==> src/rtl/convolutional_layer.sv <==
// Purpose: FxF all-ones convolution over a raster pixel stream, summed across every input channel.
// Latency: zero cycles; output_data is combinational from the current pixel and the delay-line taps.
// Backpressure: none; clk_en=0 freezes all history and valid, while output_data still follows input_data.
module convolutional_layer #(
  parameter int D_WIDTH     = 8,
  parameter int Q_WIDTH     = 16,
  parameter int D_CHANNELS  = 2,
  parameter int Q_CHANNELS  = 3,
  parameter int FILTER_SIZE = 2,
  parameter int IMAGE_SIZE  = 64
) (
  input  logic                           clk,
  input  logic                           rst_n,
  input  logic                           clk_en,
  input  logic [D_CHANNELS*D_WIDTH-1:0]  input_data,
  output logic [Q_CHANNELS*Q_WIDTH-1:0]  output_data,
  output logic                           valid
);

  // Taps needed to reach the oldest window pixel: (F-1) rows plus (F-1) columns back.
  localparam int DEPTH   = (FILTER_SIZE - 1) * IMAGE_SIZE + (FILTER_SIZE - 1);
  localparam int CNT_W   = $clog2(DEPTH + 1);
  localparam int N_TERMS = FILTER_SIZE * FILTER_SIZE * D_CHANNELS;
  // Accumulator is wide enough that the full sum never overflows before truncation.
  localparam int ACC_W   = D_WIDTH + $clog2(N_TERMS) + 1;
  localparam logic [CNT_W-1:0] DEPTH_C = CNT_W'(DEPTH);

  // taps[ch][d-1] holds the pixel accepted d enabled cycles ago on channel ch.
  logic [D_WIDTH-1:0] taps [D_CHANNELS][DEPTH];
  logic [CNT_W-1:0]   fill_cnt;
  logic [ACC_W-1:0]   win  [D_CHANNELS][FILTER_SIZE*FILTER_SIZE];
  logic [ACC_W-1:0]   acc;
  logic [Q_WIDTH-1:0] result;

  // Shift each channel's delay line by one pixel on every accepted pixel.
  always_ff @(posedge clk or negedge rst_n) begin
    if (!rst_n) begin
      for (int ch = 0; ch < D_CHANNELS; ch++) begin
        for (int d = 0; d < DEPTH; d++) begin
          taps[ch][d] <= '0;
        end
      end
    end else if (clk_en) begin
      for (int ch = 0; ch < D_CHANNELS; ch++) begin
        taps[ch][0] <= input_data[ch*D_WIDTH +: D_WIDTH];
        for (int d = DEPTH - 1; d > 0; d--) begin
          taps[ch][d] <= taps[ch][d-1];
        end
      end
    end
  end

  // Count accepted pixels until every tap holds real data, then saturate.
  always_ff @(posedge clk or negedge rst_n) begin
    if (!rst_n) begin
      fill_cnt <= '0;
    end else if (clk_en && (fill_cnt != DEPTH_C)) begin
      fill_cnt <= fill_cnt + 1'b1;
    end
  end

  // Saturated counter means the window is fully populated; stays high until reset.
  assign valid = (fill_cnt == DEPTH_C);

  // Pick the window samples: offset r*W+c, offset 0 is the live pixel, the rest come from taps.
  // No row-boundary masking, so windows crossing a row end simply use the raw raster history.
  for (genvar ch = 0; ch < D_CHANNELS; ch++) begin : g_ch
    for (genvar r = 0; r < FILTER_SIZE; r++) begin : g_row
      for (genvar c = 0; c < FILTER_SIZE; c++) begin : g_col
        if ((r == 0) && (c == 0)) begin : g_live
          assign win[ch][r*FILTER_SIZE+c] = ACC_W'(input_data[ch*D_WIDTH +: D_WIDTH]);
        end else begin : g_tap
          assign win[ch][r*FILTER_SIZE+c] = ACC_W'(taps[ch][r*IMAGE_SIZE+c-1]);
        end
      end
    end
  end

  // All weights are +1, so the result is a plain unsigned sum of every window sample.
  always_comb begin
    acc = '0;
    for (int ch = 0; ch < D_CHANNELS; ch++) begin
      for (int k = 0; k < FILTER_SIZE*FILTER_SIZE; k++) begin
        acc = acc + win[ch][k];
      end
    end
  end

  // Fit the sum to the output slice width: truncate modulo 2^Q_WIDTH or zero-extend.
  if (Q_WIDTH <= ACC_W) begin : g_trunc
    assign result = acc[Q_WIDTH-1:0];
  end else begin : g_ext
    assign result = {{(Q_WIDTH-ACC_W){1'b0}}, acc};
  end

  // Every output channel carries the same result.
  assign output_data = {Q_CHANNELS{result}};

endmodule

==> config.mk <==
export PLATFORM = asap7
export DESIGN_NAME = convolutional_layer
export DESIGN_NICKNAME = d
export VERILOG_FILES = /design/src/rtl/convolutional_layer.sv
export SDC_FILE = /design/constraint.sdc
export NUM_CORES = 1
export LEC_CHECK = 0
export BUFFER_PORTS_ARGS = -buffer_cell BUFx2_ASAP7_75t_R
export CAP_MARGIN = 30
export CORE_MARGIN = 1.2
export CORE_UTILIZATION = 65
export CORNER = WC
export CTS_CLUSTER_SIZE = 10
export DETAILED_ROUTE_END_ITERATION = 6
export PLACE_DENSITY = 0.84
export SLEW_MARGIN = 20
export SYNTH_ARGS = -nofsm -noshare
export SYNTH_HDL_FRONTEND = slang
export SYNTH_SLANG_ARGS = --single-unit
==> constraint.sdc <==
# times in ps, capacitances in fF
create_clock -name clk -period 1340 [get_ports clk]
set_input_delay 67 -clock clk [delete_from_list [all_inputs] [get_ports clk]]
set_output_delay 67 -clock clk [all_outputs]
set_load 0.5 [all_outputs]
==> flow_metrics.env, run 1 <==
export IMPL_maxCapViolCount=0
export IMPL_powerDensity_nw_per_um2=3180
export IMPL_hold_viol_final=0
export IMPL_insertion_delay_ps=161
export IMPL_final_layout_size_suffix_gt1_share_pct=26.2
export IMPL_hold_ws_ps=8.43
export IMPL_ys_warn_count=1
export IMPL_ir_worst_vdd_v=0.00708
export IMPL_grt_pass1_vias=34000
export IMPL_slew_viol_final=55
export IMPL_path_max_fanout=6
export IMPL_fmax_ghz=0.817
export IMPL_async_flop_share_pct=100
export IMPL_synth_cell_types=32
export IMPL_first_pass_iters=6
export IMPL_synth_top_cell_area_share_pct=60.5
export IMPL_fill_cells=4569
export IMPL_yosys_top_cells_count="DFFASRHQNx1 (1047), OA21x2 (1014), NAND2x1 (1011)"
export IMPL_syn_inst=4072
export IMPL_drc=0
export IMPL_cts_htree_levels=3
export IMPL_globalRouteTotalUtil_pct=9.84
export IMPL_start_kind="flop"
export IMPL_crit_type="flop to output pin"
export IMPL_layout_nets=5199
export IMPL_synth_area_sq_um=656
export IMPL_worst_slew_pin_slew_ps=374
export IMPL_drtIter0Drc=1215
export IMPL_num_rows=117
export IMPL_yosysMostFrequentCell="DFFASRHQNx1"
export IMPL_cts_root_buf="BUFx8"
export IMPL_synth_top_cell_by_area="DFFASRHQNx1"
export IMPL_dieArea_sq_um=1170
export IMPL_vias=36600
export IMPL_cts_buffer_depth=3
export IMPL_gp_congestion=0.550
export IMPL_required_ps=1273
export IMPL_ctsHoldBuffers=50
export IMPL_initial_core_util_pct=65.6
export IMPL_outcome="finished, violations left"
export IMPL_seq_area_frac_synth_pct=60.5
export IMPL_rsz0062_at_grt="no"
export IMPL_placedCellCount=5256
export IMPL_leakagePower_nw=6770
export IMPL_drt_total_wl_um=9360
export IMPL_layout_cells_non_filler=5430
export IMPL_die_w_um=34.2
export IMPL_routed_via_density=6.74
export IMPL_fin_worst_skew_ps=17.4
export IMPL_die_y_um=34.2
export IMPL_cts_tree="built"
export IMPL_area_growth_pct=13.1
export IMPL_period_minus_slack_ps=1223
export IMPL_hp_class="primary input to asynchronous set/reset pin"
export IMPL_ys_ff_latch=1047
export IMPL_grt_max_degree=104
export IMPL_io_buffers=52
export IMPL_cts_reportedPaths_clkPinSlew_ps=18
export IMPL_routedWlPerCell_um=1.72
export IMPL_dp_slack_ps=268
export IMPL_fin_tns_setup_ps=0
export IMPL_io_pins=68
export IMPL_worst_slew_margin_rel_pct=-16.8
export IMPL_critPathArrivalTime_ps=1156
export IMPL_final_core_util_pct=74.1
export IMPL_synth_area_leaders="DFFASRHQNx1 (60%), OA21x2 (16%), NAND2x1 (13%), INVx1 (3.7%), BUFx2 (2.9%)"
export IMPL_overflow=0
export IMPL_timing_final_crit_share_pct=91.3
export IMPL_core_area_sq_um=1000
export IMPL_setup_violations=0
export IMPL_clock_sinks=1047
export IMPL_violations="max-slew violations"
export IMPL_postCtsSetupBuffers=0
export IMPL_worst_slack_ps=117
export IMPL_diodes=0
export IMPL_cts_buffers=114
export IMPL_syn_area_per_cell_sq_um=0.161
export IMPL_grt_pass1_wl_um=16100
export IMPL_dp_hpwl_um=5500
export IMPL_cp_end_kind="output pin"
export IMPL_ys_flop_type="DFFASRHQNx1"
export IMPL_antenna_left=0
-- worst paths after layout --
path                             start              end  slack (ps)  depth (start not counted)
max                            taps[6]  output_data[26]         117                         12
min                              rst_n         taps[21]           8                          4
max reg2reg                fill_cnt[1]      fill_cnt[6]         988                          4
min reg2reg                 taps[1027]       taps[1027]          83                          1
max in group asynchronous        rst_n        taps[720]        1042                          5
min in group clk                clk_en         taps[54]          18                          4
-- final cells by class --
type                            instances  area (sq um)  share of cell area (%)
Clock inverter                          3         0.437                  0.0589
Tap cell                              293          8.54                    1.15
Tie cell                             1062          46.5                    6.26
Clock buffer                          116          35.8                    4.82
Timing Repair Buffer                  154          14.2                    1.91
Sequential cell                      1047           397                    53.5
Inverter                              555          24.3                    3.28
Multi-Input combinational cell       2200           215                    29.0
-- cell usage in the layout, fill, tap and decap left out, types with 15 or more instances in the layout --
cell	n
AO21x1	20
AND2x2	20
BUFx5	23
TIELOx1	15
BUFx16f	108
NOR2x1	17
INVx1	554
BUFx2	107
TIEHIx1	1047
DFFASRHQNx1	1047
FAx1	46
NAND2x1	1011
OA21x2	1014
-- stage by stage --
step / instance area, sq um / power, mW
floorplan: 703 / 1.53
global placement: 701 / 1.64
detailed placement: 701 / 1.65
CTS: 741 / 2.37
global route: 742 / 2.45
finish: 742 / 2.36
-- per-layer routing --
| layer | vias to the layer above | routed length (um) | global-route usage, % |
|---|---|---|---|
| M4 | 176 | 811 | 1.67 |
| M6 | 0 | 8 | 0 |
| M2 | 21100 | 3550 | 25.5 |
| M7 | - | 0 | 0 |
| M1 | 13500 | - | - |
| M3 | 1852 | 4810 | 19.9 |
| M5 | 3 | 176 | 1.89 |
-- sequential cells by signal, summed over array words and instances, names as in the netlist --
| register | count |
|---|---|
| taps | 1040 |
| fill_cnt | 7 |
-- logic make-up after synthesis --
kind of cell,synth area share (%)
simple gates,14.3
compound gates,16.5
flops,60.5
buf+inv,6.70
fa+ha+maj,1.55
xor+xnor,0.491
other cells,0.0133
-- power by group --
group,total (mW),internal [mW],leakage (nW),switching (mW)
Clock,0.715,0.447,792,0.267
Combinational,0.728,0.396,2970,0.329
Sequential,0.917,0.841,3010,0.0728
Total,2.36,1.69,6770,0.669
-- worst max-delay path, stage by stage, from the launching register on --
cell and delay [ps]:
DFFASRHQNx1 86, INVx1 30, FAx1 111, FAx1 92, INVx1 33, FAx1 144
FAx1 211, OA211x2 111, AO21x1 35, OR2x2 40, MAJx2 44, OAI21x1 25
BUFx2 33
Power figures use the tool's default switching activity.
==> run 2: changes to the inputs <==
- CORE_UTILIZATION: 65 -> 55
- PLACE_DENSITY: 0.84 -> 0.73
==> flow_metrics.env, run 2 (synthesis gave the netlist of run 1 again) <==
export IMPL_outcome="finished, final reports clean"
export IMPL_first_pass_iters=5
export IMPL_gp_congestion=0.537
export IMPL_hold_viol_final=0
export IMPL_slew_viol_final=0
export IMPL_fin_area_sq_um=746
export IMPL_postCtsSetupBuffers=0
export IMPL_io_buffers=52
export IMPL_grt_max_degree=95
export IMPL_area_growth_pct=13.7
export IMPL_cts_buffer_depth=3
export IMPL_fill_cells=5922
export IMPL_crit_top_cell="FAx1"
export IMPL_cts_tree="built"
export IMPL_die_w_um=36.9
export IMPL_leakagePower_nw=6830
export IMPL_period_minus_slack_ps=1254
export IMPL_fmax_ghz=0.797
export IMPL_critPathSlowestCell="FAx1"
export IMPL_drt_total_wl_um=9320
export IMPL_cp_end_kind="output pin"
export IMPL_routed_via_density=6.68
export IMPL_timing_final_crit_share_pct=93.6
export IMPL_setup_violations=0
export IMPL_fin_tns_setup_ps=0
export IMPL_final_layout_size_suffix_gt1_share_pct=26.4
export IMPL_dp_slack_ps=248
export IMPL_cts_reportedPaths_clkPinSlew_ps=17
export IMPL_num_rows=127
export IMPL_core_area_sq_um=1180
export IMPL_diodes=0
export IMPL_globalRouteTotalUtil_pct=8.30
export IMPL_path_max_fanout=7
export IMPL_critPathMaxStageDelay_ps=206
export IMPL_critPathArrivalTime_ps=1187
export IMPL_vias=36500
export IMPL_worst_slack_ps=85.9
export IMPL_maxCapViolCount=0
export IMPL_final_core_util_pct=63.2
export IMPL_drc=0
export IMPL_final_cell_mix="DFFASRHQNx1 (1047), TIEHIx1 (1047), OA21x2 (1014), NAND2x1 (1011), INVx1 (554)"
export IMPL_antenna_left=0
export IMPL_dpl_instance_area_sq_um=702
export IMPL_cts_root_buf="BUFx8"
export IMPL_overflow=0
export IMPL_io_pins=68
export IMPL_reg_top3="taps (1040), fill_cnt (7)"
export IMPL_required_ps=1273
export IMPL_cts_htree_levels=3
export IMPL_clock_sinks=1047
export IMPL_grt_pass1_wl_um=15900
export IMPL_crit_type="flop to output pin"
export IMPL_hp_class="primary input to flop"
export IMPL_initial_core_util_pct=55.6
export IMPL_top_register="taps"
export IMPL_worst_slew_margin_rel_pct=15.5
export IMPL_insertion_delay_ps=165
export IMPL_dp_hpwl_um=5440
export IMPL_rsz0062_at_grt="no"
export IMPL_drtIter0Drc=1093
export IMPL_layout_nets=5213
export IMPL_start_kind="flop"
export IMPL_worstPathCellList="FAx1 -> INVx1 -> FAx1 -> INVx1 -> FAx1 -> FAx1 -> XNOR2x2 -> OR5x1 -> AND3x1 -> OA21x2 -> XNOR2x1 -> BUFx2"
export IMPL_largest_reg_flops=1040
export IMPL_powerDensity_nw_per_um2=3170
export IMPL_dieArea_sq_um=1370
export IMPL_routedWlPerCell_um=1.70
export IMPL_worst_slew_pin_slew_ps=270
export IMPL_die_y_um=36.9
export IMPL_grt_pass1_vias=33700
export IMPL_hold_ws_ps=8.92
export IMPL_ir_worst_vdd_v=0.00287
export IMPL_fin_worst_skew_ps=19.8
export IMPL_cts_buffers=114
run 2: path summary, 6_finish.rpt:
check                                  end  cells after the start        start  slack [ps]
min reg2reg                     taps[1025]                      1   taps[1025]          84
max reg2reg                    fill_cnt[6]                      4  fill_cnt[1]         981
min                              taps[495]                      4       clk_en           9
max                        output_data[25]                     12    taps[519]          86
max in group asynchronous        taps[312]                      8        rst_n        1032
min in group asynchronous         taps[21]                      5        rst_n          20
run 2: cell type report:
cell class / count / area, sq um / share of cell area [%]
Sequential cell: 1047 / 397 / 53.2
Clock inverter: 6 / 1.17 / 0.156
Timing Repair Buffer: 168 / 16.9 / 2.27
Tap cell: 318 / 9.27 / 1.24
Clock buffer: 116 / 35.8 / 4.79
Tie cell: 1062 / 46.5 / 6.22
Inverter: 555 / 24.3 / 3.26
Multi-Input combinational cell: 2200 / 215 / 28.9
run 2: where the power goes:
group | switching [mW] | internal [mW]
clock | 0.275 | 0.452
combinational | 0.322 | 0.397
sequential | 0.0719 | 0.841
total | 0.669 | 1.69
run 2: worst max-delay path: cells and delay by family, from the launching register on:
family | cells | cell delay [ps]
adders and majority gates | 4 | 539
xor gates and xnor gates | 2 | 138
DFF | 1 | 117
and+or+nand+nor | 2 | 103
buffers and inverters | 3 | 96
AOI/OAI and AO/OA | 1 | 27
run 2: repair_timing:
item / in CTS / in global routing
endpoints found under the setup margin: 0 / 0
hold endpoints to repair: 130 / 1
hold buffers: 52 / 1
run 2: stage by stage:
stage	cells	total power [mW]
after global placement	5285	1.64
after CTS	5461	2.38
final	5472	2.37
after floorplan	5132	1.53
after global routing	5472	2.45
after detailed placement	5287	1.65
run 2: routing by layer:
layer  routed length, um  track usage (%)
M6                     0                0
M3                  4620             16.7
M5                   190             1.63
M4                   663             1.59
M7                     0                0
M2                  3840             21.1
==> run 3: changes to the inputs <==
--- a/config.mk
+++ b/config.mk
@@ -10,3 +10,3 @@
 export CORE_MARGIN = 1.2
-export CORE_UTILIZATION = 55
+export CORE_UTILIZATION = 40
 export CORNER = WC
@@ -14,3 +14,2 @@
 export DETAILED_ROUTE_END_ITERATION = 6
-export PLACE_DENSITY = 0.73
 export SLEW_MARGIN = 20
==> constraint.sdc (replaced) <==
# times in ps, capacitances in fF
create_clock -name clk -period 1340 [get_ports clk]
set_input_delay 134 -clock clk [delete_from_list [all_inputs] [get_ports clk]]
set_output_delay 134 -clock clk [all_outputs]
set_load 0.5 [all_outputs]
==> flow_metrics.env, run 3 (synthesis gave the netlist of run 1 again) <==
export IMPL_clock_sinks=1047
export IMPL_required_ps=1206
export IMPL_cp_end_kind="output pin"
export IMPL_outcome="finished, final reports clean"
export IMPL_drtIter0Drc=868
export IMPL_busiest_layer="M2"
export IMPL_p_seq_share_pct=38.5
export IMPL_worst_slew_pin_slew_ps=277
export IMPL_grt_pass1_vias=33700
export IMPL_grt_max_degree=90
export IMPL_grt_use_m3_pct=12.1
export IMPL_initial_core_util_pct=40.3
export IMPL_fin_area_sq_um=745
export IMPL_grt_pass1_wl_um=16200
export IMPL_antenna_left=0
export IMPL_die_w_um=42.9
export IMPL_internal_power_mw=1.70
export IMPL_rsz0062_at_grt="no"
export IMPL_num_rows=149
export IMPL_clkPwrFrac_pct=31.2
export IMPL_grt_util_m2_pct=16.2
export IMPL_period_minus_slack_ps=1259
export IMPL_vias=35800
export IMPL_gp_congestion=0.526
export IMPL_dieArea_sq_um=1840
export IMPL_maxCapViolCount=0
export IMPL_setup_violations=0
export IMPL_p_sw_share_pct=28.4
export IMPL_globalRouteTotalUtil_pct=6.26
export IMPL_timing_final_crit_share_pct=94.0
export IMPL_cts_reportedPaths_clkPinSlew_ps=18
export IMPL_area_growth_pct=13.5
export IMPL_routedWlPerCell_um=1.73
export IMPL_routed_via_density=6.52
export IMPL_power_frac_comb_pct=30.3
export IMPL_dpl_instance_area_sq_um=704
export IMPL_placedCellCount=5343
export IMPL_reg_top3="taps (1040), fill_cnt (7)"
export IMPL_first_pass_iters=4
export IMPL_fin_tns_setup_ps=0
export IMPL_start_kind="flop"
export IMPL_crit_type="flop to output pin"
export IMPL_diodes=0
export IMPL_powerDensity_nw_per_um2=3190
export IMPL_io_buffers=52
export IMPL_fin_worst_skew_ps=22.4
export IMPL_top_register="taps"
export IMPL_leakagePower_nw=6770
export IMPL_hold_ws_ps=26.4
export IMPL_largest_reg_flops=1040
export IMPL_overflow=0
export IMPL_path_max_fanout=3
export IMPL_slew_viol_final=0
export IMPL_fmax_ghz=0.794
export IMPL_cts_tree="built"
export IMPL_final_cell_mix="DFFASRHQNx1 (1047), TIEHIx1 (1047), OA21x2 (1014), NAND2x1 (1011), INVx1 (554)"
export IMPL_grt_util_m4_pct=1.16
export IMPL_cts_buffers=114
export IMPL_cts_buffer_depth=3
export IMPL_hold_viol_final=0
export IMPL_layout_cells_non_filler=5488
export IMPL_drc=0
export IMPL_hp_class="primary input to flop"
export IMPL_core_area_sq_um=1630
export IMPL_critPathArrivalTime_ps=1125
export IMPL_worst_slew_margin_rel_pct=13.3
export IMPL_layout_nets=5174
export IMPL_io_pins=68
export IMPL_dp_hpwl_um=5340
export IMPL_drt_total_wl_um=9480
export IMPL_ir_worst_vdd_v=0.00390
export IMPL_cts_root_buf="BUFx8"
export IMPL_p_sw_mw=0.674
export IMPL_final_layout_size_suffix_gt1_share_pct=25.9
export IMPL_cts_resized=0
export IMPL_die_y_um=42.9
export IMPL_insertion_delay_ps=167
export IMPL_cts_htree_levels=3
==> run 3: cell count changes in the layout (fill, tap and decap cells not counted), moves of 2 or more <==
cell	before	now
BUFx2	110	74
BUFx6f	10	8
BUFx24	2	0
BUFx10	5	1
BUFx5	24	33
BUFx16f	110	108
INVx8	5	1
CKINVDCx20	0	3
==> run 3: final timing paths <==
check                          startpoint         endpoint  slack, ps  cells after the start
max in group asynchronous           rst_n        taps[819]        940                      5
hold / removal             input_data[15]        taps[519]         26                      3
min in group asynchronous           rst_n         taps[36]         27                      3
hold reg to reg                 taps[701]        taps[693]         84                      2
setup reg to reg              fill_cnt[1]      fill_cnt[6]        994                      4
setup / recovery                  taps[2]  output_data[26]         81                     16
==> run 3: cell type report <==
cell class	instances	area [sq um]
clock buffers	117	36.1
clock inverters	5	2.19
fillers	7875	882
inverters	555	24.3
multi-input cells	2200	215
flip-flops and latches	1047	397
well taps	373	10.9
tie cells	1062	46.5
repair buffers	129	12.4
==> run 3: per-layer routing <==
| layer | share of wire [%] | routed length (um) |
|---|---|---|
| M2 | 45 | 4230 |
| M3 | 47 | 4480 |
| M4 | 5.7 | 539 |
| M5 | 2.5 | 234 |
| M6 | 0 | 0 |
| M7 | 0 | 0 |
==> run 3: stage by stage <==
stage | power (mW) | setup slack (ps) | utilization (%)
floorplan | 1.53 | 308 | -
global placement | 1.64 | 96.3 | 43.3
detailed placement | 1.65 | 85.7 | 43.3
CTS | 2.40 | 19.1 | 45.7
global route | 2.47 | 1.25 | 45.8
finish | 2.38 | 81.0 | 45.8
==> run 3: worst max-delay path, cell delays in order, from the launching register on <==
cell	delay, ps
DFFASRHQNx1	79
INVx1	23
FAx1	130
FAx1	75
INVx1	32
FAx1	130
FAx1	80
BUFx3	41
OR2x2	47
NOR2x1	26
FAx1	40
MAJx2	57
OA221x2	52
OR2x2	42
MAJx2	44
OAI21x1	25
BUFx2	33
==> run 3: power by group through the flow <==
stage	combinational [mW]	clock, mW	sequential [mW]
after CTS	0.727	0.756	0.916
after global routing	0.766	0.783	0.922
after global placement	0.717	0	0.926
after detailed placement	0.721	0	0.926
final	0.721	0.742	0.915
after floorplan	0.607	0	0.919
==> run 3: what timing repair did <==
| item | in CTS | in global routing |
|---|---|---|
| hold endpoints to repair | 60 | 0 |
| pin swaps | 1 | 1 |
| setup endpoints to repair | 6 | 3 |
| hold buffers | 18 | 0 |
| setup buffers | 1 | 1 |
